<file path="src/rtl/mem_access_ctrl_pkg.sv">
// Shared definitions for the MEM-stage load/store sequencer:
// load/store size codes and FSM state encoding.
package mem_access_ctrl_pkg;

    // load_option / store size codes
    localparam logic [2:0] SZ_LB  = 3'd0;
    localparam logic [2:0] SZ_LBU = 3'd1;
    localparam logic [2:0] SZ_LH  = 3'd2;
    localparam logic [2:0] SZ_LHU = 3'd3;
    localparam logic [2:0] SZ_LW  = 3'd4;
    localparam logic [2:0] SZ_SB  = 3'd0;
    localparam logic [2:0] SZ_SH  = 3'd2;
    localparam logic [2:0] SZ_SW  = 3'd4;

    typedef enum logic [1:0] {
        ST_IDLE = 2'd0,
        ST_WAIT = 2'd1,
        ST_RESP = 2'd2
    } state_e;

    // Byte-sized access (signed or unsigned load, or sb)
    function automatic logic is_byte_size(input logic [2:0] size);
        return (size == SZ_LB) || (size == SZ_LBU);
    endfunction

    // Halfword-sized access (signed or unsigned load, or sh)
    function automatic logic is_half_size(input logic [2:0] size);
        return (size == SZ_LH) || (size == SZ_LHU);
    endfunction

endpackage

</file>
<file path="src/rtl/mem_access_ctrl_if.sv">
// Pipeline-side op bus, data-memory handshake and load-extender outputs
// of the MEM-stage sequencer, bundled as one interface.
interface mem_access_ctrl_if #(
    parameter int ADDR_W = 32
) ();
    // EX/MEM op
    logic              op_valid;
    logic              op_store;
    logic [2:0]        op_size;
    logic [ADDR_W-1:0] op_addr;
    logic [31:0]       op_wdata;
    logic              flush;
    // data memory
    logic              dm_req;
    logic              dm_we;
    logic [3:0]        dm_be;
    logic [ADDR_W-1:0] dm_addr;
    logic [31:0]       dm_wdata;
    logic              dm_ready;
    logic [31:0]       dm_rdata;
    // pipeline control and load extender
    logic              stall;
    logic              ld_done;
    logic [31:0]       ld_dout;
    logic [1:0]        ld_addr;
    logic [2:0]        ld_option;
    logic              addr_err;
    logic              bus_err;

    // Sequencer view
    modport slave (
        input  op_valid, op_store, op_size, op_addr, op_wdata, flush,
        input  dm_ready, dm_rdata,
        output dm_req, dm_we, dm_be, dm_addr, dm_wdata,
        output stall, ld_done, ld_dout, ld_addr, ld_option, addr_err, bus_err
    );

    // Pipeline + memory view (drives ops and memory responses)
    modport master (
        output op_valid, op_store, op_size, op_addr, op_wdata, flush,
        output dm_ready, dm_rdata,
        input  dm_req, dm_we, dm_be, dm_addr, dm_wdata,
        input  stall, ld_done, ld_dout, ld_addr, ld_option, addr_err, bus_err
    );
endinterface

</file>
<file path="src/rtl/mem_access_ctrl_store_lane_gen.sv">
// Combinational lane generator: byte enables, lane-replicated store
// data and alignment check for one memory op.
module store_lane_gen
    import mem_access_ctrl_pkg::*;
(
    input  logic        store_i,
    input  logic [2:0]  size_i,
    input  logic [1:0]  addr_lo_i,
    input  logic [31:0] wdata_i,
    output logic [3:0]  be_o,
    output logic [31:0] wdata_o,
    output logic        misaligned_o
);
    logic size_byte;
    logic size_half;
    logic size_word;

    assign size_byte = is_byte_size(size_i);
    assign size_half = is_half_size(size_i);
    assign size_word = (size_i == SZ_LW);

    // Alignment check and byte enables; loads always fetch the whole word
    always_comb begin
        misaligned_o = 1'b0;
        be_o         = 4'b1111;
        if (size_half) begin
            misaligned_o = addr_lo_i[0];
        end else if (size_word) begin
            misaligned_o = |addr_lo_i;
        end else if (!size_byte) begin
            misaligned_o = 1'b1;
        end
        if (store_i) begin
            if (size_byte) begin
                be_o = 4'b0001 << addr_lo_i;
            end else if (size_half) begin
                be_o = addr_lo_i[1] ? 4'b1100 : 4'b0011;
            end
        end
    end

    // Replicate the right-aligned store data into every lane it may land in
    generate
        for (genvar gi = 0; gi < 4; gi++) begin : g_lane
            assign wdata_o[8*gi +: 8] = size_byte ? wdata_i[7:0] :
                                        size_half ? wdata_i[8*(gi%2) +: 8] :
                                                    wdata_i[8*gi +: 8];
        end
    endgenerate

endmodule

</file>
<file path="src/rtl/mem_access_ctrl.sv">
// MEM-stage load/store sequencer: accepts one op in IDLE, holds a
// req/ready handshake in WAIT (with timeout), reports in RESP.
module mem_access_ctrl
    import mem_access_ctrl_pkg::*;
#(
    parameter int TIMEOUT = 16,
    parameter int ADDR_W  = 32
) (
    input  logic              clk,
    input  logic              rst,
    mem_access_ctrl_if.slave  bus
);
    localparam int               CNT_W    = $clog2(TIMEOUT + 1);
    localparam logic [CNT_W-1:0] CNT_ONE  = CNT_W'(1);
    localparam logic [CNT_W-1:0] CNT_LAST = CNT_W'(TIMEOUT);

    state_e            state_q,     state_d;
    logic [CNT_W-1:0]  cnt_q,       cnt_d;
    logic              req_q,       req_d;
    logic              we_q,        we_d;
    logic [3:0]        be_q,        be_d;
    logic [ADDR_W-1:0] addr_q,      addr_d;
    logic [31:0]       wdata_q,     wdata_d;
    logic [1:0]        ld_addr_q,   ld_addr_d;
    logic [2:0]        ld_option_q, ld_option_d;
    logic [31:0]       ld_dout_q,   ld_dout_d;
    logic              addr_err_q,  addr_err_d;
    logic              bus_err_q,   bus_err_d;
    logic              kill_q,      kill_d;

    logic [3:0]        lane_be;
    logic [31:0]       lane_wdata;
    logic              lane_mis;
    logic              accept;
    logic [CNT_W-1:0]  cnt_inc;

    store_lane_gen u_lane (
        .store_i      (bus.op_store),
        .size_i       (bus.op_size),
        .addr_lo_i    (bus.op_addr[1:0]),
        .wdata_i      (bus.op_wdata),
        .be_o         (lane_be),
        .wdata_o      (lane_wdata),
        .misaligned_o (lane_mis)
    );

    assign accept  = (state_q == ST_IDLE) && bus.op_valid && !bus.flush && !lane_mis;
    assign cnt_inc = cnt_q + CNT_ONE;

    // Next-state logic: request launch, handshake completion and timeout
    always_comb begin
        state_d     = state_q;
        cnt_d       = cnt_q;
        req_d       = req_q;
        we_d        = we_q;
        be_d        = be_q;
        addr_d      = addr_q;
        wdata_d     = wdata_q;
        ld_addr_d   = ld_addr_q;
        ld_option_d = ld_option_q;
        ld_dout_d   = ld_dout_q;
        kill_d      = kill_q;
        addr_err_d  = 1'b0;
        bus_err_d   = 1'b0;
        case (state_q)
            ST_IDLE: begin
                cnt_d  = '0;
                kill_d = 1'b0;
                if (bus.op_valid && !bus.flush && lane_mis) begin
                    addr_err_d = 1'b1;
                end
                if (accept) begin
                    req_d       = 1'b1;
                    we_d        = bus.op_store;
                    be_d        = lane_be;
                    addr_d      = {bus.op_addr[ADDR_W-1:2], 2'b00};
                    wdata_d     = lane_wdata;
                    ld_addr_d   = bus.op_addr[1:0];
                    ld_option_d = bus.op_size;
                    state_d     = ST_WAIT;
                end
            end
            ST_WAIT: begin
                // A flush cannot abort the bus transaction; remember it instead
                if (bus.flush) begin
                    kill_d = 1'b1;
                end
                if (bus.dm_ready) begin
                    req_d   = 1'b0;
                    state_d = ST_RESP;
                    if (!we_q) begin
                        ld_dout_d = bus.dm_rdata;
                    end
                end else if (cnt_inc == CNT_LAST) begin
                    req_d     = 1'b0;
                    bus_err_d = 1'b1;
                    cnt_d     = '0;
                    state_d   = ST_IDLE;
                end else begin
                    cnt_d = cnt_inc;
                end
            end
            ST_RESP: begin
                state_d = ST_IDLE;
            end
            default: begin
                state_d = ST_IDLE;
            end
        endcase
    end

    // State and output registers
    always_ff @(posedge clk) begin
        if (rst) begin
            state_q     <= ST_IDLE;
            cnt_q       <= '0;
            req_q       <= 1'b0;
            we_q        <= 1'b0;
            be_q        <= '0;
            addr_q      <= '0;
            wdata_q     <= '0;
            ld_addr_q   <= '0;
            ld_option_q <= '0;
            ld_dout_q   <= '0;
            addr_err_q  <= 1'b0;
            bus_err_q   <= 1'b0;
            kill_q      <= 1'b0;
        end else begin
            state_q     <= state_d;
            cnt_q       <= cnt_d;
            req_q       <= req_d;
            we_q        <= we_d;
            be_q        <= be_d;
            addr_q      <= addr_d;
            wdata_q     <= wdata_d;
            ld_addr_q   <= ld_addr_d;
            ld_option_q <= ld_option_d;
            ld_dout_q   <= ld_dout_d;
            addr_err_q  <= addr_err_d;
            bus_err_q   <= bus_err_d;
            kill_q      <= kill_d;
        end
    end

    assign bus.dm_req    = req_q;
    assign bus.dm_we     = we_q;
    assign bus.dm_be     = be_q;
    assign bus.dm_addr   = addr_q;
    assign bus.dm_wdata  = wdata_q;
    assign bus.ld_dout   = ld_dout_q;
    assign bus.ld_addr   = ld_addr_q;
    assign bus.ld_option = ld_option_q;
    assign bus.addr_err  = addr_err_q;
    assign bus.bus_err   = bus_err_q;
    // Stall releases in RESP so the pipeline advances with ld_done
    assign bus.stall     = accept || (state_q == ST_WAIT);
    assign bus.ld_done   = (state_q == ST_RESP) && !we_q && !kill_q && !bus.flush;

endmodule

</file>
<file path="src/flat_wrapper.sv">
// flat-port wrapper written by rule: the top's interface ports become plain ports
module mem_access_ctrl_flat import mem_access_ctrl_pkg::*;
#(
    parameter int TIMEOUT = 16,
    parameter int ADDR_W  = 32
)
  (clk, rst, bus_op_valid, bus_op_store, bus_op_size, bus_op_addr, bus_op_wdata, bus_flush, bus_dm_ready, bus_dm_rdata, bus_dm_req, bus_dm_we, bus_dm_be, bus_dm_addr, bus_dm_wdata, bus_stall, bus_ld_done, bus_ld_dout, bus_ld_addr, bus_ld_option, bus_addr_err, bus_bus_err);
  mem_access_ctrl_if #(.ADDR_W(ADDR_W)) bus_i ();
  input  logic clk;
  input  logic rst;
  input wire logic [$bits(bus_i.op_valid)-1:0] bus_op_valid;
  input wire logic [$bits(bus_i.op_store)-1:0] bus_op_store;
  input wire logic [$bits(bus_i.op_size)-1:0] bus_op_size;
  input wire logic [$bits(bus_i.op_addr)-1:0] bus_op_addr;
  input wire logic [$bits(bus_i.op_wdata)-1:0] bus_op_wdata;
  input wire logic [$bits(bus_i.flush)-1:0] bus_flush;
  input wire logic [$bits(bus_i.dm_ready)-1:0] bus_dm_ready;
  input wire logic [$bits(bus_i.dm_rdata)-1:0] bus_dm_rdata;
  output wire logic [$bits(bus_i.dm_req)-1:0] bus_dm_req;
  output wire logic [$bits(bus_i.dm_we)-1:0] bus_dm_we;
  output wire logic [$bits(bus_i.dm_be)-1:0] bus_dm_be;
  output wire logic [$bits(bus_i.dm_addr)-1:0] bus_dm_addr;
  output wire logic [$bits(bus_i.dm_wdata)-1:0] bus_dm_wdata;
  output wire logic [$bits(bus_i.stall)-1:0] bus_stall;
  output wire logic [$bits(bus_i.ld_done)-1:0] bus_ld_done;
  output wire logic [$bits(bus_i.ld_dout)-1:0] bus_ld_dout;
  output wire logic [$bits(bus_i.ld_addr)-1:0] bus_ld_addr;
  output wire logic [$bits(bus_i.ld_option)-1:0] bus_ld_option;
  output wire logic [$bits(bus_i.addr_err)-1:0] bus_addr_err;
  output wire logic [$bits(bus_i.bus_err)-1:0] bus_bus_err;
  assign bus_i.op_valid = bus_op_valid;
  assign bus_i.op_store = bus_op_store;
  assign bus_i.op_size = bus_op_size;
  assign bus_i.op_addr = bus_op_addr;
  assign bus_i.op_wdata = bus_op_wdata;
  assign bus_i.flush = bus_flush;
  assign bus_i.dm_ready = bus_dm_ready;
  assign bus_i.dm_rdata = bus_dm_rdata;
  assign bus_dm_req = bus_i.dm_req;
  assign bus_dm_we = bus_i.dm_we;
  assign bus_dm_be = bus_i.dm_be;
  assign bus_dm_addr = bus_i.dm_addr;
  assign bus_dm_wdata = bus_i.dm_wdata;
  assign bus_stall = bus_i.stall;
  assign bus_ld_done = bus_i.ld_done;
  assign bus_ld_dout = bus_i.ld_dout;
  assign bus_ld_addr = bus_i.ld_addr;
  assign bus_ld_option = bus_i.ld_option;
  assign bus_addr_err = bus_i.addr_err;
  assign bus_bus_err = bus_i.bus_err;
  mem_access_ctrl #(.TIMEOUT(TIMEOUT), .ADDR_W(ADDR_W)) u_core (.clk(clk), .rst(rst), .bus(bus_i));
endmodule
</file>
<file path="config.mk">
export PLATFORM = asap7
export DESIGN_NAME = mem_access_ctrl_flat
export DESIGN_NICKNAME = d
export VERILOG_FILES = /design/src/rtl/mem_access_ctrl_pkg.sv /design/src/rtl/mem_access_ctrl_if.sv /design/src/rtl/mem_access_ctrl_store_lane_gen.sv /design/src/rtl/mem_access_ctrl.sv /design/src/flat_wrapper.sv
export SDC_FILE = /design/constraint.sdc
export NUM_CORES = 1
export LEC_CHECK = 0
export CORE_MARGIN = 3
export CORE_UTILIZATION = 57
export CORNER = BC
export CTS_CLUSTER_SIZE = 8
export DETAILED_ROUTE_END_ITERATION = 6
export DONT_BUFFER_PORTS = 1
export PLACE_DENSITY = 0.88
export SLEW_MARGIN = 20
export SYNTH_ARGS = -nofsm -noshare
export SYNTH_HDL_FRONTEND = slang
export SYNTH_SLANG_ARGS = --single-unit
</file>
<file path="constraint.sdc">
# times in ps, capacitances in fF
create_clock -name clk -period 160 [get_ports clk]
set_input_delay 24 -clock clk [delete_from_list [all_inputs] [get_ports clk]]
set_output_delay 24 -clock clk [all_outputs]
set_load 10 [all_outputs]
</file>
Word level (Yosys, flattened, before mapping)

Index checks and enable logic that the tools add are counted.

Word-level logic and storage cells: 83
Register bits: 115
Output and inout bits: 111
Input bits: 105

Reductions and logical operators: 27
Add/sub/neg operators: 1
Eq/ne operators: 11
Mux-type cells: 27
Shift operators: 1
Bitwise gates (word level): 3

Operators by type and width:

| cell                | number |
|---|---|
| $mux 8              | 5 |
| $mux 4              | 4 |
| $mux 5              | 2 |
| $pmux 5 s2          | 1 |
| $mux 1              | 9 |
| $logic_and 1x1->1   | 8 |
| $reduce_and 2->1    | 4 |
| $eq 3x2->1 const B  | 2 |
| $mux 2              | 3 |
| $reduce_and 3->1    | 2 |
| $add 5x1->5 const B | 1 |
| $eq 5x5->1 const B  | 1 |
| $logic_not 1->1     | 4 |
| $ne 2x2->1 const B  | 2 |
| $pmux 1 s2          | 2 |
| $pmux 2 s2          | 1 |
| $reduce_or 2->1     | 2 |
| $shl 1x2->4 const A | 1 |
| $eq 3x1->1 const B  | 1 |
| $eq 3x3->1 const B  | 1 |
| $logic_not 3->1     | 1 |
| $logic_or 1x1->1    | 3 |
| $ne 3x2->1 const B  | 1 |
| $not 1->1           | 3 |
| other kinds (6)     | 6 |

Logic depth before layout (Yosys ltp)

Gate-level depths: netlist (run 1).

Depth after elaboration: 9
Gate-level depth with buffers: 7
Gate-level depth less buffers: 4

Hierarchy

A second synthesis (run 1) with hierarchy kept.

Cells, all modules: 618
Area, all modules: 76.180 µm²

By module, submodules not included:

| module          | sequential area each (µm²) | instances | area each (µm²) | cells each |
|---|---|---|---|---|
| mem_access_ctrl | 33.534                     | 1         | 67.914          | 523 |
| store_lane_gen  | 0.000                      | 1         | 8.267           | 95 |

Worst setup path before layout (run 1)

OpenSTA, ideal clock, no wires.

Kind: flip-flop to output port
Start point: register u_core.state_q[0]
End point: output bus_stall
Setup slack: -35.7 ps
Stages on the path, launching flop included: 6
Required time: 136.0 ps
Arrival time: 171.7 ps
Path buffers: 3
Cells stage by stage: DFFHQNx1 -> BUFx2 -> AND4x1 -> BUFx3 -> BUFx4f -> AO21x1

Cells in the longest elaborated chain, start to end: 5
Elaborated cells on any way between the ends: 6
Those cells by class: 1 x eq/ne; 5 x reduce/logical

RTL lines:

| item                           | RTL line               | source |
|---|---|---|
| from (decl)                    | mem_access_ctrl.sv:17  | `state_e state_q, state_d;` |
| from (signal assigned)         | mem_access_ctrl.sv:129 | `state_q <= state_d;` |
| $logic_not 2->1                | mem_access_ctrl.sv:47  | `assign accept = (state_q == ST_IDLE) && bus.op_valid && !bus.flush && !lane_mis;` |
| $logic_and 1x1->1 (3 in a row) | mem_access_ctrl.sv:47  |  |
| $logic_or 1x1->1 *             | mem_access_ctrl.sv:156 | `assign bus.stall = accept \|\| (state_q == ST_WAIT);` |
| to (decl)                      | flat_wrapper.sv:24     | `output wire logic [$bits(bus_i.stall)-1:0] bus_stall;` |

Mark *: on every way between the ends. The rest lies on a longest branch, timed or not.

Worst setup path after layout (run 1)

Start point: register u_core.state_q[1]
End point: output bus_stall

The elaborated chain is that of the path after synthesis.

==> results of run 1 <==
==> state kept, by name (all words and copies together) (netlist names), 2 cells and up <==
| register | cells |
|---|---|
| u_core.bus.ld_dout | 32 |
| u_core.bus.dm_be | 4 |
| u_core.bus.dm_wdata | 32 |
| u_core.bus.ld_addr | 2 |
| u_core.cnt_q | 5 |
| u_core.state_q | 2 |
| u_core.bus.dm_addr | 30 |
| u_core.bus.ld_option | 3 |
==> per-stage QoR <==
stage,cell area [um^2],hold WS [ps],TNS (ps)
after detailed placement,81.62,24.63,-368.2
after global placement,81.62,23.57,-220.8
after global routing,112.6,-1.233,-2930
after floorplan,76.14,23.46,-642.1
final,112.6,0.9028,-2589
after CTS,100.8,-17.35,-1657
==> synthesized netlist by cell type <==
master,count,area (um^2)
BUFx2_ASAP7_75t_R,26,1.895
AND2x2_ASAP7_75t_R,19,1.662
AOI211x1_ASAP7_75t_R,13,2.274
OR2x4_ASAP7_75t_R,1,0.1166
AOI21x1_ASAP7_75t_R,2,0.2333
AO21x1_ASAP7_75t_R,82,7.173
OR3x1_ASAP7_75t_R,2,0.1750
NOR3x1_ASAP7_75t_R,1,0.1604
NAND2x1_ASAP7_75t_R,33,2.887
AO221x1_ASAP7_75t_R,10,1.458
NOR2x1_ASAP7_75t_R,1,0.08748
OR2x2_ASAP7_75t_R,2,0.1750
AND4x2_ASAP7_75t_R,1,0.1166
OA21x2_ASAP7_75t_R,2,0.2041
OR4x1_ASAP7_75t_R,3,0.3062
NAND2x2_ASAP7_75t_R,2,0.2916
AO32x1_ASAP7_75t_R,2,0.2333
DFFHQNx1_ASAP7_75t_R,115,33.53
OA211x2_ASAP7_75t_R,92,10.73
BUFx3_ASAP7_75t_R,11,0.9623
AND3x1_ASAP7_75t_R,5,0.4374
AND4x1_ASAP7_75t_R,4,0.4082
AND5x1_ASAP7_75t_R,5,0.5832
BUFx6f_ASAP7_75t_R,10,1.458
OAI21x1_ASAP7_75t_R,5,0.5832
AO21x2_ASAP7_75t_R,8,0.8165
BUFx4f_ASAP7_75t_R,4,0.4666
INVx1_ASAP7_75t_R,121,5.293
TIELOx1_ASAP7_75t_R,1,0.04374
AND3x4_ASAP7_75t_R,1,0.2041
==> final cells by class <==
type                       count  area (um^2)  share of cell area
clock buffer                  29        5.774             0.05127
clock inverter                 3       0.2479            0.002201
inverter                     121        6.036             0.05360
multi-input combinational    296        31.71              0.2816
sequential                   115        33.53              0.2978
tap                           82        2.391             0.02123
tie                            2      0.08748           0.0007768
timing repair buffer         393        32.83              0.2916
==> path summary, 6_finish.rpt <==
kind / startpoint / end / slack, ps / depth (start not counted)
max reg2reg: u_core.state_q[1]$_SDFFE_PP0P_ / u_core.bus.dm_wdata[12]$_SDFFE_PP0P_ / -34 / 7
min: bus_dm_ready / u_core.bus.bus_err$_SDFF_PP0_ / 0.9 / 4
min reg2reg: u_core.cnt_q[4]$_SDFFE_PP0P_ / u_core.cnt_q[4]$_SDFFE_PP0P_ / 39 / 1
max: u_core.state_q[1]$_SDFFE_PP0P_ / bus_stall / -45 / 3
==> where the power goes <==
part / leakage (nW) / total [W] / switching, W / internal [W]
Clock: 5.66 / 0.00150 / 0.000482 / 0.00101
Sequential: 18.9 / 0.00118 / 0.0000253 / 0.00115
Combinational: 52.1 / 0.000702 / 0.000384 / 0.000318
Total: 76.6 / 0.00338 / 0.000892 / 0.00248
==> per-layer routing <==
metal	vias up	global-route usage
M7	-	0
M6	0	0
M5	2	0.06064
M4	191	0.06578
M3	857	0.1987
M2	3932	0.1562
M1	2697	-
==> worst register-to-register path: stages (launching register included) <==
cell and delay [ps]:
DFFHQNx1_ASAP7_75t_R 45, AND4x2_ASAP7_75t_R 32, BUFx6f_ASAP7_75t_R 14, BUFx3_ASAP7_75t_R 13, BUFx12f_ASAP7_75t_R 14, NAND2x2_ASAP7_75t_R 22, BUFx6f_ASAP7_75t_R 25, OA211x2_ASAP7_75t_R 25
==> cells by family (layout without fill, tap and decap cells) <==
logic type,after synthesis,after routing,synth area share
buf+inv,172,546,0.1344
compound gates,216,216,0.3162
flops,115,115,0.4473
other cells,1,2,0.0005834
simple gates,80,80,0.1015
==> timing repair <==
item                                    CTS  global route
hold buffers                            151           129
pin swaps                                 9             7
resized for setup                        59            38
cloned                                    3            10
setup buffers                             5             6
endpoints found under the setup margin  104           117
endpoints found under the hold margin   112            70
==> cell usage in the layout (no fill, tap or decap), types with 16 or more instances in the layout <==
| master | synthesis | layout |
|---|---|---|
| INVx1_ASAP7_75t_R | 121 | 72 |
| BUFx10_ASAP7_75t_R | 0 | 16 |
| AND2x2_ASAP7_75t_R | 19 | 18 |
| BUFx3_ASAP7_75t_R | 11 | 75 |
| BUFx6f_ASAP7_75t_R | 10 | 22 |
| BUFx2_ASAP7_75t_R | 26 | 285 |
| DFFHQNx1_ASAP7_75t_R | 115 | 115 |
| NAND2x1_ASAP7_75t_R | 33 | 31 |
| INVx2_ASAP7_75t_R | 0 | 47 |
| AO21x1_ASAP7_75t_R | 82 | 81 |
| OA211x2_ASAP7_75t_R | 92 | 92 |
==> results.md, run 1 <==
- Summed over all nets, the half-perimeter wirelength after detailed placement is 1.731 mm.
- Buffers placed on the I/O ports in this run total 0.
- The root buffer cell chosen for the clock tree is BUFx4_ASAP7_75t_R.
- The latest clock arrival within the worst-skew pair is 61 ps.
- The number of primary I/O pins is 216.
- The classification of the worst-slack hold path is primary input to register.
- The starting density of the core is 0.5944.
- The clock drives 115 sinks.
- The required time at the worst-slack endpoint is 136 ps.
- The via count of the first global-routing pass is 6,236.
- Including well taps, the total number of placed cells is 706.
- Setup repair after global routing could not meet its margin everywhere.
- Detailed routing inserted a total of 7,679 vias.
- The routed wire length on M3 is 1.541 mm.
- The area of the core is 126.1 um^2.
- The type of the setup path with the least slack is register to output port.
- Counting along the longest clock path gives a buffer depth of 2.
- The power density over the cells is 29,980 nW/um^2.
- The type of element capturing the critical path is an output port.
- Of the available clock period, the critical path in the final layout requires 1.284.
- The flow ran to the end, but the final reports show violations.
- The final reports fail on negative setup slack.
- The core utilization of the finished layout is 0.8928.
- The final period demand of the worst path is 205.5 ps.
- The global-route wire length before repair is 3.652 mm.
- The highest fanout seen on the critical path is 4.
- The global-route total usage across every layer is 0.09764.
- The count of warnings emitted by yosys is 1.
- The family with the most delay on the worst path is flip-flops.
- The count of final hold-check violations was 0.
- The number of different library cells used by synthesis comes to 30.
- The M4 wire length is 472 um.
- The data arrival time of the worst path is 181 ps.
- The peak per-stage delay on the critical path is 45 ps.
- The weighted congestion reported at the end of routability-driven placement is 0.5909.
- For this block, the initial DRC count from the detailed router was 238.
- The post-route non-filler standard cell count is 1,041.
- At the pin with the least slew margin, the transition time is 77.98 ps.
- Walking the worst path, the cells encountered are AND4x2 > BUFx6f > AO21x2.
- The tool flagged a number of max-cap violations equal to 0.
- TritonCTS built the clock tree.
- For this run the aggregate overflow at the end of global routing stands at 0.
- In the final layout, the share of cells above drive strength 1 is 0.6340.
- The pin count of the biggest net entering global routing is 27.
- The instance count of the mapped netlist is 584.
- After synthesis the netlist holds a flip-flop and latch count of 115.
- Clock-pin slew was measured on the worst setup and hold paths at 10 ps.
- Of the synthesized area, sequential elements account for 0.4473.
- Measured against its own limit, the worst slew margin works out to 0.7563.
- For this run, the detailed router's first-pass iteration total came to 4.
- The count of antenna diodes in the layout is 0.
- VDD sags by at most 14,570 uV.
- The slowest stage of the critical path belongs to the cell DFFHQNx1_ASAP7_75t_R.
- The layout overhead on the synthesized area is 50.21%.
- The cell leakage power is 76.59 nW.
- The count of nets left with antenna violations once routing finished came out at 0.
- The power consumption is 0.003376 W.
- Dividing the detail-routed via count by the number of cells gives 7.377.
- The count of pins over their slew limit is 0.
- The least setup slack across all paths after layout is -45.46 ps.
- The detailed-routing wirelength on M2 is 853 um.
- The vertical die dimension is 17.47 um.
- For the final database, setup skew stands at 3.808 ps.
- Setup violations remaining at the end of the flow were counted as 109.
- The startpoint class of the critical path is a register.
- The number of levels in the clock H-tree is 4.
- The final routed wirelength across all metal layers is 3.159 mm.
- The mapped netlist covers 74.97 um^2.
- The floorplan has 41 rows.
- The highest attainable clock frequency is 4867 MHz.
- The average instance in the mapped netlist occupies 0.1284 um^2.
- After detailed routing, the number of remaining DRC violations is 0.
- Fill cells in the final layout number 366.
- The final net count is 1,051.
- The post-placement worst setup slack is -6.940 ps.
- The die outline area is 305.1 um^2.
- Dividing the detail-routed wire length by the instance count gives 3.035 um.
- Measured along the x axis, the die boundary spans 17.47 um.
- The number of clock buffers inserted by TritonCTS is 17.
- The critical path buffer and inverter count is 1.
Power figures use the tool's default switching activity.
==> inputs of run 2 (changes only) <==
==> constraint.sdc (replaced) <==
# times in ps, capacitances in fF
create_clock -name clk -period 160 [get_ports clk]
set_input_delay 16 -clock clk [delete_from_list [all_inputs] [get_ports clk]]
set_output_delay 16 -clock clk [all_outputs]
set_load 10 [all_outputs]
==> run 2 against run 1 <==
- the flow finishes with violations (negative hold slack, negative setup slack)
- utilization rose by 4.5 points
- combinational power rose by 8.0%
- clock power fell by 9%
- maximum frequency rose by 2.2%
- cell count rose by 6.1%
- worst hold slack got worse by 1.1 ps
- die area did not move
- non-clock buffer count rose by 64
- critical path type unchanged
- critical endpoint unchanged
==> results.md, run 2 (synthesized netlist as in run 1, its figures left out) <==
- The number of levels in the clock H-tree is 4.
- For this run, the total global-route usage over all layers was measured as 0.1006.
- The clock sink count is 115.
- Compared with the post-synthesis result, the final layout area differs by 57.76%.
- The initial utilization of the core area, before any placement, comes to 0.5944.
- In the layout the commonest cells are 343 x BUFx2_ASAP7_75t_R, 114 x DFFHQNx1_ASAP7_75t_R, 92 x OA211x2_ASAP7_75t_R.
- The latest clock arrival within the worst-skew pair is 61 ps.
- The worst ir drop on vdd is 10,970 uV.
- The first detailed-routing pass ran for 4 iterations.
- The share of cells above drive strength 1 is 0.6549.
- The sequential cells in the finished layout cover a total of 33.55 um^2.
- The count of final hold-check violations is 1.
- The number of buffer cells added on primary ports is 0.
- The flow ran to the end, but the final reports show violations.
- The remaining antenna violation count is 0.
- The highest fanout seen on the critical path is 3.
- The end of the worst register-to-register path is u_core.bus.dm_addr[8]$_SDFFE_PP0P_.
- The number of cell rows is 41.
- The checks that failed: negative hold slack, negative setup slack.
- The CTS tree is built.
- The final net count is 1,115.
- The detail-routed via count per cell is 7.633.
- For this block, the routed nets add up to 3.621 mm of wire.
- The post-route cell area is 118.3 um^2.
- The completed layout was analyzed and its total power is 0.003296 W.
- In the final layout, the multi-input gates occupy 32.59 um^2.
- The die outline area is 305.1 um^2.
- The tightest min-delay check is of the primary input to register type.
- Clock-pin slew was measured on the worst setup and hold paths at 11 ps.
- 216 I/O pins were placed.
- The power density over the cells is 27,870 nW/um^2.
- The required time at the worst-slack endpoint is 144 ps.
- The via count of the first global-routing pass is 6,374.
- The overall overflow remaining after global route is 0.
- The type of element capturing the critical path is an output port.
- The slew of the pin with the lowest slew margin is 76.43 ps.
- Clock skew on the completed layout was measured at 3.234 ps.
- The destination of the worst hold path is u_core.bus.ld_dout[5]$_SDFFE_PP0P_.
- STA puts the critical path data arrival time at 185 ps.
- The die span in x is 17.47 um.
- The leading cell type in the layout, fill and taps excluded is BUFx2_ASAP7_75t_R.
- The startpoint class of the critical path is a register.
- The number of cells in the design after placement is 702.
- Once routing completed, OpenROAD measured the worst setup slack at -41.05 ps.
- Clock tree synthesis inserted a total of 17 buffers.
- The worst-case reg-to-reg path depth is 7.
- The final period utilization is 1.257.
- The core region is 126.1 um^2.
- The count of cells in the finished layout, fillers not included, comes to 1,105.
- The via total after detailed routing is 8,435.
- Setup repair after global routing could not meet its margin everywhere.
- The routed design could run at a clock period as short as 201.0 ps.
- The worst register-to-register path has a setup slack of -37 ps.
- Entering global routing, the biggest net connects 37 pins.
- Along the worst hold path, the cell count comes to 4.
- The die is 17.47 um tall.
- After detailed routing, the number of remaining DRC violations is 0.
- The root buffer selected by CTS is BUFx4_ASAP7_75t_R.
- Final hold analysis gives a worst-case slack of -0.2387 ps.
- The placed cell area is 81.59 um^2.
- The count of pins over their slew limit is 0.
- After the first detailed-routing iteration, the DRC count stood at 275.
- The cell leakage power is 83.02 nW.
- The tool flagged a number of max-cap violations equal to 0.
- The final-report setup violation count is 109.
- The global-route wire length before repair is 3.759 mm.
- The type of the setup path with the least slack is register to output port.
- Based on the critical path, the design can be clocked at up to 4974 MHz.
- The headroom to the max-slew limit is 0.7611.
- The worst register-to-register path begins at u_core.state_q[1]$_SDFFE_PP0P_.
- The count of antenna diodes in the layout is 0.
- Routability-driven placement finished with a final weighted congestion of 0.5857.
- The filler cells instantiated in the layout total 288.
- The placed wire-length estimate after detailed placement is 1.710 mm.
- The maximum buffer depth of the clock tree is 2.
- The start point of the worst min-delay path is bus_dm_rdata[5].
- The final routed wire length divided by cell count is 3.277 um.
[run 2: repair_timing]
item / 4_1_cts / 5_1_grt
resized for setup: 46 / 49
setup buffers: 13 / 12
hold buffers: 153 / 185
gates cloned: 9 / 3
endpoints found under the setup margin: 112 / 124
hold endpoints to repair: 115 / 82
pin swaps: 7 / 10
[run 2: how the worst max path moves through the flow]
stage                     slack [ps]  cells after the start                                   end                      startpoint
final                            -41                      3                             bus_stall  u_core.state_q[1]$_SDFFE_PP0P_
after CTS                        -41                      3                             bus_stall  u_core.state_q[1]$_SDFFE_PP0P_
after global routing             -46                      3                             bus_stall  u_core.state_q[1]$_SDFFE_PP0P_
after detailed placement         -20                      5  u_core.bus.dm_wdata[27]$_SDFFE_PP0P_  u_core.state_q[1]$_SDFFE_PP0P_
after floorplan                   -6                      5                             bus_stall  u_core.state_q[1]$_SDFFE_PP0P_
after global placement           -14                      4  u_core.bus.dm_wdata[30]$_SDFFE_PP0P_  u_core.state_q[1]$_SDFFE_PP0P_
[run 2: area by class of cell]
| class | instances | area share |
|---|---|---|
| Timing Repair Buffer | 457 | 0.3257 |
| Sequential cell | 115 | 0.2837 |
| Multi-Input combinational cell | 296 | 0.2755 |
| Inverter | 121 | 0.04882 |
| Clock buffer | 32 | 0.04536 |
| Tap cell | 82 | 0.02022 |
| Tie cell | 2 | 0.0007396 |
[run 2: power by group]
part           total (W)  switching, W  internal [W]
clock network    0.00136      0.000473      0.000885
logic           0.000758      0.000411      0.000347
registers        0.00118     0.0000272       0.00115
total            0.00330      0.000911       0.00239
[run 2: stage by stage]
stage	util	TNS [ps]	worst slack (ps)
final	0.9377	-3252	-41.05
after global routing	0.9377	-3606	-46.31
after CTS	0.8082	-1992	-40.53
after global placement	0.6469	-936.2	-14.17
after detailed placement	0.6469	-1360	-19.84
after floorplan	-	-418.4	-6.171
[run 2: metal layers]
metal	routed length [um]	global-route usage	up-vias
M6	0	0	6
M3	1796	0.2017	1060
M5	399	0.06828	8
M7	19	0	-
M4	568	0.06900	294
M1	-	-	2825
M2	837	0.1585	4242
[run 2: worst max-delay path, cell delays in order (launching register included)]
cell and delay (ps):
DFFHQNx2_ASAP7_75t_R 45, AND4x2_ASAP7_75t_R 33, BUFx12f_ASAP7_75t_R 15, AO21x2_ASAP7_75t_R 28
==> inputs of run 3 (changes only) <==
--- a/config.mk
+++ b/config.mk
@@ -5,6 +5,7 @@
 export SDC_FILE = /design/constraint.sdc
 export NUM_CORES = 1
 export LEC_CHECK = 0
+export ABC_AREA = 1
 export CORE_MARGIN = 3
 export CORE_UTILIZATION = 57
 export CORNER = BC
==> run 3 against run 2 <==
- the flow finishes with violations (negative setup slack)
- critical path depth rose by 2
- worst hold slack better by 3.1 ps
- maximum frequency fell by 4.1%
- routed wire length is 4.2% higher
- utilization up 2.3 points
- sequential power about the same
- critical endpoint unchanged
==> results.md, run 3 <==
- The flow ran to the end, but the final reports show violations.
- The checks that failed: negative setup slack.
- On the final layout, the worst hold slack is 2.823 ps.
- Of the available clock period, the critical path in the final layout requires 1.310.
- For the final database, setup skew stands at 2.846 ps.
- Counting buffers and inverters, the worst setup path is 5 cells deep.
- For this run, the number of Yosys warnings is 1.
- The instance count of the mapped netlist is 600.
- Leaving out fill and tap cells, the most frequent cell in the layout is BUFx2_ASAP7_75t_R.
- Dividing the detail-routed wire length by the instance count gives 3.268 um.
- The count of routing violations after the opening detailed-route iteration is 179.
- The setup TNS after final layout is -3099 ps.
- Summing every instance area after synthesis gives 76.08 um^2.
- The post-route cell area is 122.3 um^2.
- The total of flip-flops plus latches after synthesis is 115.
- Wires add up to 3.774 mm.
- The number of primary I/O pins is 216.
- The remaining design rule violation count is 0.
- The startpoint identified for the worst register-to-register timing path is u_core.state_q[1]$_SDFFE_PP0P_.
- The number of buffer cells added on primary ports is 0.
- The number of clock buffers inserted by TritonCTS is 17.
- The worst ir drop on vdd is 10,660 uV.
- The count of pins over their slew limit is 0.
- The M4 wire length is 583 um.
- The floorplan step defined a die boundary enclosing 308.1 um^2.
- The capturing instance or port of the critical path is bus_stall.
- The primary flip-flop cell chosen by synthesis mapping is DFFHQNx1_ASAP7_75t_R.
- Across all setup checks in the final design, the least slack found is -49.60 ps.
- The average cell area after synthesis is 0.1268 um^2.
- Sorting the synthesized cells by how often they occur yields 131 x INVx1_ASAP7_75t_R, 124 x OA21x2_ASAP7_75t_R, 115 x DFFHQNx1_ASAP7_75t_R.
- After legalization and detailed placement, the total HPWL measured 1.732 mm.
- The via total after detailed routing is 8,895.
- For the worst setup path, the data arrival time is 194 ps.
- The top cell types in the final layout, fill and taps aside, are 336 x BUFx2_ASAP7_75t_R, 124 x OA21x2_ASAP7_75t_R, 120 x BUFx3_ASAP7_75t_R.
- In this run the worst hold path is classified as primary input to register.
- The pin count of the biggest net entering global routing is 48.
- Of the total synthesized cell area, the portion taken by full adders, half adders and majority gates is 0.
- The clock sink count is 115.
- The count of final hold-check violations is 0.
- The headroom to the max-slew limit is 0.7573.
- The share of the yosys chip area belonging to registers is 0.4408.
- The die span in x is 17.55 um.
- The weighted congestion reported at the end of routability-driven placement is 0.5895.
- The highest attainable clock frequency is 4771 MHz.
- The critical path goes through AND2x4 > NAND2x2 > NOR3x2 > BUFx6f > AO21x2.
- Prior to clock tree synthesis, the placed netlist has a worst setup slack of -15.18 ps.
- The type of element capturing the critical path is an output port.
- The worst setup path is launched from a register.
- Power spread over the standard cell area amounts to 26,490 nW/um^2.
- The worst setup path is of the register to output port kind.
- The remaining antenna violation count is 0.
- The area of the core is 127.3 um^2.
- Along the worst path, the maximum fanout reaches 2.
- The synthesized-area fraction occupied by ao, oa, aoi and oai cells is 0.3001.
- Data on the critical path is required at its endpoint by 144 ps.
- The detailed-routing wirelength on M2 is 944 um.
- The initial utilization of the core area, before any placement, comes to 0.5975.
- The xor/xnor share of the synthesized area is 0.
- By area, the combinational part of the netlist is dominated by compound AO/OA/AOI/OAI gates.
- After detailed routing, the M3 layer carries 1.856 mm of wire.
- The critical path startpoint is u_core.state_q[1]$_SDFFE_PP0P_.
- The fraction of synthesis flops using an asynchronous set or reset pin is 0.
- For this run the aggregate overflow at the end of global routing stands at 0.
- Measured in cells, the most critical reg-to-reg path has a length of 10.
- The latest clock arrival within the worst-skew pair is 61 ps.
- The root buffer selected by CTS is BUFx4_ASAP7_75t_R.
- The count of antenna diodes in the layout is 0.
- The H-tree generated during clock tree synthesis spans 4 levels.
- The worst path in the final design needs a cycle of 209.6 ps, including I/O delays and setup.
- Sorting the synthesized cells by area gives the leading types as DFFHQNx1_ASAP7_75t_R 44%, OA21x2_ASAP7_75t_R 17%, INVx1_ASAP7_75t_R 7.5%.
- The cell leakage power is 90.32 nW.
- For the pin with the worst max-slew slack, the measured transition is 77.66 ps.
- The number of buffers and inverters on the critical path is 1.
- After filler insertion, the fill cell instance count of the layout stands at 225.
- In the global route stage, overall resource usage came out at 0.1016.
- The via count of the first global-routing pass was 6,622.
- The final net count is 1,167.
- From bottom edge to top edge, the die measures 17.55 um.
- After detailed placement, the total cell area comes to 84.77 um^2.
- The first TritonRoute pass finished after 4 iterations.
- Row generation in the floorplan step produced 41 rows.
- No sink is reached through more buffers than the 2 on the longest clock path.
- Setup slack on the worst reg-to-reg path comes out at -47 ps.
- The endpoint identified for the worst register-to-register timing path is u_core.bus.dm_wdata[18]$_SDFFE_PP0P_.
- The max-capacitance violation count is 0.
- The family with the most delay on the worst path is simple AND/OR/NAND/NOR gates.
- The final-report setup violation count is 114.
- The synthesized netlist contains 27 unique library cells.
- The peak per-stage delay on the critical path is 41 ps.
- The share of synthesized cell area in and, or, nand and nor gates is 0.1161.
- By instance count, the leading cell after synthesis is INVx1_ASAP7_75t_R.
- Clock-pin slew was measured on the worst setup and hold paths at 11 ps.
- The post-synthesis cell type with the largest combined area is DFFHQNx1_ASAP7_75t_R.
- The CTS tree is built.
- The slowest library cell on the worst path is DFFHQNx1_ASAP7_75t_R.
- The first global-routing pass estimated 3.831 mm of wire.
- Setup repair after global routing could not meet its margin everywhere.
- Of the post-synthesis cell area, the dominant cell type holds 0.4408.
- The detail-routed via count per cell is 7.701.
- The share of cells above drive strength 1 is 0.6710.
- Compared with the post-synthesis result, the final layout area differs by 60.77%.
run 3: cell types whose count changed after synthesis, moves of 18 or more:
cell                 delta
AO21x1_ASAP7_75t_R     -53
NAND2x1_ASAP7_75t_R    -19
NOR2x1_ASAP7_75t_R     +18
OA211x2_ASAP7_75t_R    -56
OA21x2_ASAP7_75t_R    +122
OR5x1_ASAP7_75t_R      +32
run 3: worst min-delay path: stages:
cell and delay (ps):
AO221x1_ASAP7_75t_R 17, BUFx2_ASAP7_75t_R 13, BUFx2_ASAP7_75t_R 12, OA21x2_ASAP7_75t_R 17
run 3: kinds of logic after synthesis:
group           Yosys count
flops                   115
compound gates          216
simple gates             85
buf+inv                 183
other cells               1
run 3: metal layers:
metal / vias to the layer above / part of all wire / global-route usage
M1: 2928 / - / -
M7: - / 0 / 0
M2: 4491 / 0.25 / 0.1652
M6: 0 / 0 / 0
M4: 303 / 0.15 / 0.06861
M5: 4 / 0.10 / 0.05962
M3: 1169 / 0.49 / 0.2070
run 3: report_power, final:
part / switching [W] / internal [W]
Combinational: 0.000388 / 0.000339
Sequential: 0.0000204 / 0.00115
Clock: 0.000467 / 0.000877
Total: 0.000876 / 0.00236
run 3: repair_timing:
action	CTS	global route
hold buffers	159	172
gates resized for setup	26	85
endpoints found under the hold margin	115	87
endpoints found under the setup margin	93	119
setup buffers	5	19
cloned	4	13
pin swaps	5	76
run 3: how the worst min path moves through the flow:
stage | from | to | slack (ps) | cells after the start
after floorplan | rst | u_core.bus.dm_wdata[16]$_SDFFE_PP0P_ | 21 | 2
after global placement | rst | u_core.bus.dm_req$_SDFFE_PP0P_ | 14 | 1
after CTS | bus_op_size[1] | u_core.bus.ld_option[1]$_SDFFE_PP0P_ | -39 | 1
after detailed placement | rst | u_core.bus.dm_req$_SDFFE_PP0P_ | 15 | 1
final | bus_op_size[2] | u_core.bus.dm_wdata[27]$_SDFFE_PP0P_ | 3 | 4
after global routing | bus_op_addr[1] | u_core.bus.dm_be[0]$_SDFFE_PP0P_ | 0.6 | 4
run 3: through the flow:
| step | power [W] | cells | utilization |
|---|---|---|---|
| global route | 0.003279 | 1155 | 0.9606 |
| floorplan | 0.001573 | 601 | - |
| global placement | 0.001629 | 754 | 0.6658 |
| finish | 0.003240 | 1155 | 0.9606 |
| CTS | 0.003031 | 952 | 0.8119 |
| detailed placement | 0.001634 | 754 | 0.6658 |
run 3: area by class of cell:
type                       count  area [um^2]  area share
clock buffer                  29        5.176     0.04232
clock inverter                 1      0.07290   0.0005960
inverter                     134        6.357     0.05197
multi-input combinational    301        32.28      0.2639
sequential                   115        33.53      0.2742
tap                           82        2.391     0.01955
tie                            2      0.08748   0.0007152
timing repair buffer         490        42.27      0.3456
timing repair inverter         1       0.1458    0.001192
